**src/rtl/id_ex_stage.sv**
```systemverilog
// id_ex_stage -- ID/EX pipeline register of the 5-stage MIPS pipeline.
//
// Purpose:
//   This module latches the decoded instruction, the PC+4 value, the two register
//   operands and the extended immediate coming out of ID. It decodes the
//   destination register that the forwarding logic compares against. It also
//   detects load-use hazards and inserts a one-cycle bubble when it finds one.
//   External hold (freeze) and flush (squash) requests are honoured.
//
// Ports:
//   clk, rst         clock; synchronous active-high reset
//   if_id_inst/pc    instruction and PC+4 currently in ID
//   rs_data/rt_data  register-file read data for rs / rt
//   hold             freeze: every register keeps its value
//   flush            squash: ID/EX becomes a bubble
//   ID_EX_inst, Rd_ID_EX, id_ex_pc, id_ex_rs_data, id_ex_rt_data,
//   id_ex_imm, id_ex_valid     registered stage contents
//   load_use_stall   combinational; upstream holds PC and IF/ID this cycle
//
// Optional build macro ID_EX_PERF_CNT_EN adds two saturating counters:
//   bubble_cnt       edges where a load-use or flush bubble was loaded
//   hold_cnt         edges where hold froze the register
module id_ex_stage #(
  parameter logic [31:0] NOP_INST = 32'h00000000,
  parameter logic [4:0]  LINK_REG = 5'd31
) (
  input  logic        clk,
  input  logic        rst,
  input  logic [31:0] if_id_inst,
  input  logic [31:0] if_id_pc,
  input  logic [31:0] rs_data,
  input  logic [31:0] rt_data,
  input  logic        hold,
  input  logic        flush,
  output logic [31:0] ID_EX_inst,
  output logic [4:0]  Rd_ID_EX,
  output logic [31:0] id_ex_pc,
  output logic [31:0] id_ex_rs_data,
  output logic [31:0] id_ex_rt_data,
  output logic [31:0] id_ex_imm,
  output logic        id_ex_valid,
  output logic        load_use_stall
`ifdef ID_EX_PERF_CNT_EN
  ,
  output logic [31:0] bubble_cnt,
  output logic [31:0] hold_cnt
`endif
);

  localparam logic [5:0] OP_RTYPE = 6'b000000;
  localparam logic [5:0] OP_JAL   = 6'b000011;
  localparam logic [5:0] OP_BEQ   = 6'b000100;
  localparam logic [5:0] OP_BNE   = 6'b000101;
  localparam logic [5:0] OP_ADDI  = 6'b001000;
  localparam logic [5:0] OP_ADDIU = 6'b001001;
  localparam logic [5:0] OP_SLTI  = 6'b001010;
  localparam logic [5:0] OP_ANDI  = 6'b001100;
  localparam logic [5:0] OP_ORI   = 6'b001101;
  localparam logic [5:0] OP_LUI   = 6'b001111;
  localparam logic [5:0] OP_LW    = 6'b100011;
  localparam logic [5:0] OP_SW    = 6'b101011;
  localparam logic [5:0] FN_JR    = 6'b001000;

  typedef struct packed {
    logic [31:0] inst;
    logic [4:0]  rd;
    logic [31:0] pc;
    logic [31:0] rs;
    logic [31:0] rt;
    logic [31:0] imm;
    logic        valid;
  } stage_t;

  stage_t stage_q, stage_d, load_s, bubble_s;

  // A destination of 0 means "no write", so forwarding never matches $0.
  function automatic logic [4:0] dec_rd(input logic [31:0] i);
    case (i[31:26])
      OP_RTYPE: dec_rd = (i[5:0] == FN_JR) ? 5'd0 : i[15:11];
      OP_LW, OP_ADDI, OP_ADDIU, OP_SLTI,
      OP_ANDI, OP_ORI, OP_LUI: dec_rd = i[20:16];
      OP_JAL:   dec_rd = LINK_REG;
      default:  dec_rd = 5'd0;
    endcase
  endfunction

  // Logical immediates are zero-extended. Everything else is sign-extended.
  // The lui shift is left to EX.
  function automatic logic [31:0] dec_imm(input logic [31:0] i);
    if (i[31:26] == OP_ANDI || i[31:26] == OP_ORI)
      dec_imm = {16'h0000, i[15:0]};
    else
      dec_imm = {{16{i[15]}}, i[15:0]};
  endfunction

  // Only R-type, sw, beq and bne consume rt as a source. For I-type
  // instructions rt is the destination, so it cannot create a hazard.
  logic id_reads_rt;
  assign id_reads_rt = (if_id_inst[31:26] == OP_RTYPE) || (if_id_inst[31:26] == OP_SW) ||
                       (if_id_inst[31:26] == OP_BEQ)   || (if_id_inst[31:26] == OP_BNE);

  // Stall while a valid lw in EX targets a register that the ID instruction
  // reads. The bubble clears valid, so the stall lasts one cycle unless hold
  // freezes the register.
  assign load_use_stall = stage_q.valid && (stage_q.inst[31:26] == OP_LW) &&
                          (stage_q.rd != 5'd0) &&
                          ((stage_q.rd == if_id_inst[25:21]) ||
                           (id_reads_rt && (stage_q.rd == if_id_inst[20:16])));

  always_comb begin
    bubble_s       = '0;
    bubble_s.inst  = NOP_INST;

    load_s.inst    = if_id_inst;
    load_s.rd      = dec_rd(if_id_inst);
    load_s.pc      = if_id_pc;
    load_s.rs      = rs_data;
    load_s.rt      = rt_data;
    load_s.imm     = dec_imm(if_id_inst);
    load_s.valid   = 1'b1;

    stage_d = stage_q;
    if (flush)               stage_d = bubble_s;
    else if (hold)           stage_d = stage_q;
    else if (load_use_stall) stage_d = bubble_s;
    else                     stage_d = load_s;
  end

  always_ff @(posedge clk) begin
    if (rst) stage_q <= bubble_s;
    else     stage_q <= stage_d;
  end

  assign ID_EX_inst    = stage_q.inst;
  assign Rd_ID_EX      = stage_q.rd;
  assign id_ex_pc      = stage_q.pc;
  assign id_ex_rs_data = stage_q.rs;
  assign id_ex_rt_data = stage_q.rt;
  assign id_ex_imm     = stage_q.imm;
  assign id_ex_valid   = stage_q.valid;

`ifdef ID_EX_PERF_CNT_EN
  logic [31:0] bubble_cnt_q, bubble_cnt_d, hold_cnt_q, hold_cnt_d;
  logic        bubble_ev, hold_ev;

  // These events mirror the priority used for stage_d: a flush wins over
  // hold, and hold wins over a load-use bubble.
  assign bubble_ev = flush || (!hold && load_use_stall);
  assign hold_ev   = !flush && hold;

  always_comb begin
    bubble_cnt_d = bubble_cnt_q;
    hold_cnt_d   = hold_cnt_q;
    if (bubble_ev && bubble_cnt_q != '1) bubble_cnt_d = bubble_cnt_q + 32'd1;
    if (hold_ev && hold_cnt_q != '1)     hold_cnt_d   = hold_cnt_q + 32'd1;
  end

  always_ff @(posedge clk) begin
    if (rst) begin
      bubble_cnt_q <= '0;
      hold_cnt_q   <= '0;
    end else begin
      bubble_cnt_q <= bubble_cnt_d;
      hold_cnt_q   <= hold_cnt_d;
    end
  end

  assign bubble_cnt = bubble_cnt_q;
  assign hold_cnt   = hold_cnt_q;
`endif

endmodule

```
**config.mk**
```make
export PLATFORM = asap7
export DESIGN_NAME = id_ex_stage
export DESIGN_NICKNAME = d
export VERILOG_FILES = /design/src/rtl/id_ex_stage.sv
export SDC_FILE = /design/constraint.sdc
export NUM_CORES = 1
export LEC_CHECK = 0
export ABC_CLOCK_PERIOD_IN_PS = 420
export BUFFER_PORTS_ARGS = -buffer_cell BUFx4_ASAP7_75t_R
export CAP_MARGIN = 20
export CORE_MARGIN = 1
export CORE_UTILIZATION = 40
export CORNER = TC
export CTS_BUF_LIST = BUFx8_ASAP7_75t_R
export CTS_CLUSTER_SIZE = 30
export DETAILED_ROUTE_END_ITERATION = 7
export PLACE_DENSITY = 0.71
export RECOVER_POWER = 100
export SLEW_MARGIN = 20
export SYNTH_ARGS = -nofsm -noshare
export SYNTH_HDL_FRONTEND = slang
export SYNTH_SLANG_ARGS = --single-unit
```
**constraint.sdc**
```tcl
# times in ps, capacitances in fF
create_clock -name clk -period 420 [get_ports clk]
set_clock_uncertainty 10 [all_clocks]
set_input_delay 42 -clock clk [delete_from_list [all_inputs] [get_ports clk]]
set_output_delay 42 -clock clk [all_outputs]
set_load 5 [all_outputs]
```
==> run_results.csv <==
group,metric,value,unit
cells_and_area,final_cell_mix,"BUFx4 (298), INVx1 (143), DFFHQNx1 (135)",
die,coreArea,185.2,um^2
clock_tree,cts_tree,"done",
pwr,clock_power_share,0.360,
sta,finalHoldViolCount,0,
cells_and_area,multi_input_area,22.76,um^2
cells_and_area,seqCellArea,39.37,um^2
synthesis,synth_top_area_cell,"DFFHQNx1",
sta,fmax,2.746,GHz
pwr,switching_share,0.2691,
synthesis,synth_top_area_share,0.5208,
synthesis,syn-cell-area,75.58,um^2
routing,ant_nets,0,
outcome,status,"complete, no violations",
synthesis,synth_comb_area_leader,"compound AO/OA/AOI/OAI gates",
die,pin_count,299,
clock_tree,numCtsBuffers,17,
worst_setup_path,cp.arrival,402,ps
synthesis,ys_types,28,
synthesis,yosys.area_share.adder,0,
worst_hold_path,hp-class,"input pin to flip-flop",
job,maxCapViolations,0,
routing,route.detailed.drc,0,
clock_tree,htreeDepth,4,
cells_and_area,final_core_util,0.6250,
place,place_area,102.3,um^2
sta,finalCritPeriodShare,0.8670,
pwr,p_per_area,7444,nW/um^2
sta,rsz0062_at_grt,"false",
sta,relSlewSlack,0.2947,
cells_and_area,fillers,866,
die,initial_utilization,0.4082,
worst_setup_path,crit_chain,"XOR2x1, AND4x1, OA211x2, OA211x2, NOR2x2, BUFx6f, AO32x2",
cells_and_area,area_growth_syn_to_layout,53.12,%
die,die_w,15.75,um
cells_and_area,diodes,0,
place,port_buffers,298,
routing,routed_wl,2135,um
grt,grt_use_total,0.1020,
grt,grt_pass1_wl,3238,um
grt,grt_pass1_vias,6582,
die,die-height,15.75,um
pwr,power,0.8616,mW
worst_setup_path,cp_max_fo,92,
synthesis,syn_nets,670,
sta,period_needed,364.2,ps
sta,setup_viol,0,
synthesis,synth_xor_area_frac,0.02199,
clock_tree,path_clk_slew,16,ps
grt,grt-ovfl-total,0,
routing,num_vias,6940,
synthesis,synth_compound_area_frac,0.2438,
routing,dr.pass1.iters,4,
routing,top_layer,"M5",
synthesis,yosysWarnings,1,
synthesis,ys_seq_area_frac,0.5208,
clock_tree,clk_latency,62,ps
place,dp_hpwl,1526,um
pwr,switchingPower,0.2319,mW
synthesis,yosys.area_share.simple,0.03530,
cells_and_area,final_cell_area,115.7,um^2
place,gp_congestion,0.5730,
sta,finalSetupTns,0,ps
routing,wl_m4,303,um
cells_and_area,drive_above_1_share,0.5915,
pwr,power_frac_seq,0.464,
place,pre_cts_ws,78.41,ps
routing,m2_length,717,um
worst_setup_path,path_common_cell,"OA211x2",
pwr,p_int,0.6296,mW
routing,drt-vias-per-instance,6.817,
sta,worst_pin_slew,225.7,ps
sta,hold_ws,4.957,ps
worst_setup_path,cp-start-kind,"flip-flop",
worst_setup_path,crit_type,"flip-flop to flip-flop",
cells_and_area,fin_nets,1037,
worst_setup_path,worst_ep_required_time,457,ps
worst_setup_path,cp_slowest_stage_delay,68,ps
pwr,power_frac_comb,0.176,
routing,wl_per_cell,2.097,um
worst_setup_path,critPathCaptureType,"flip-flop",
synthesis,synthCells,538,
place,dp_cells,865,
die,rows,50,
sta,layout_setup_ws,55.84,ps
clock_tree,clock-sinks,135,
synthesis,avgSynthCellArea,0.1405,um^2
pwr,peakVddDrop,2.539,mV
synthesis,synth_seq_cells,135,
synthesis,async_flop_share,0,
routing,dr_wl_m3,968,um
routing,dr.first_iter.drc_count,171,
pwr,leakagePower,120.3,nW
clock_tree,clockBufferDepth,2,
die,die-area,247.9,um^2
cells_and_area,layout_commonest_cell,"BUFx4",
grt,grt_max_degree,93,
clock_tree,cts-root-buf,"BUFx8",
sta,slew_viol_final,0,
synthesis,ys.flop_type,"DFFHQNx1",
synthesis,synth_area_leaders,"DFFHQNx1 (52%), AO32x2 (12%), AO32x1 (9.9%)",
cells_and_area,instances_no_fill,1018,
worst_setup_path,slowest_stage,"DFFHQNx1",
## cells by family after synthesis
| kind of cell | Yosys count |
|---|---|
| AO/OA/AOI/OAI | 148 |
| XOR/XNOR | 10 |
| buffers and inverters | 219 |
| flip-flops | 135 |
| AND/OR/NAND/NOR | 26 |
## cell usage after synthesis (4+ instances only)
cell type,count
INVx1,141
DFFHQNx1,135
AO32x2,70
BUFx2,66
AO32x1,64
BUFx12f,8
XOR2x2,6
AND4x1,5
AND5x1,5
AO221x1,5
NOR2x1,4
OA211x2,4
XOR2x1,4
## path summary, 6_finish.rpt
path | start | endpoint | slack, ps | cells past startpoint
worst max-delay path | Rd_ID_EX[0] | id_ex_rt_data[2] | 56 | 7
worst min-delay path | if_id_inst[31] | ID_EX_inst[31] | 5 | 2
worst max register to register | Rd_ID_EX[0] | id_ex_rt_data[2] | 56 | 7
worst min register to register | id_ex_pc[10] | id_ex_pc[10] | 58 | 2
## power groups by stage
stage | combinational, mW | clock [mW] | sequential [mW]
floorplan | 0.0750 | 0 | 0.412
global placement | 0.131 | 0 | 0.412
detailed placement | 0.132 | 0 | 0.412
CTS | 0.151 | 0.315 | 0.400
global route | 0.157 | 0.326 | 0.400
finish | 0.152 | 0.310 | 0.400
## worst max-delay path, delay by kind of cell, from the launching register on
family	cells	cell delay [ps]
AO/OA/AOI/OAI	3	129
XOR/XNOR	1	33
flip-flops	1	68
AND/OR/NAND/NOR	2	35
buffers and inverters	1	38
## per-layer routing
layer / up-vias / track usage
M6: 0 / 0
M7: - / 0
M5: 0 / 0.04414
M3: 617 / 0.1931
M4: 161 / 0.05796
M2: 3560 / 0.2075
M1: 2602 / -
## layout make-up
| cell class | instances | area share |
|---|---|---|
| inverter | 143 | 0.05417 |
| tap | 100 | 0.02520 |
| clock inverter | 15 | 0.01449 |
| sequential | 135 | 0.3401 |
| clock buffer | 17 | 0.02570 |
| multi-input combinational | 184 | 0.1966 |
| timing repair buffer | 424 | 0.3437 |
## sequential cells by signal, indices dropped and copies added (netlist names)
register       flops
ID_EX_inst        32
id_ex_imm          1
id_ex_valid        1
id_ex_rt_data     32
Rd_ID_EX           5
id_ex_rs_data     32
id_ex_pc          32
## timing repair
item,CTS,global route
hold endpoints to repair,115,6
resized for setup,0,0
hold buffers,115,6
setup buffers,0,0
(Power assumes the default switching activity.)
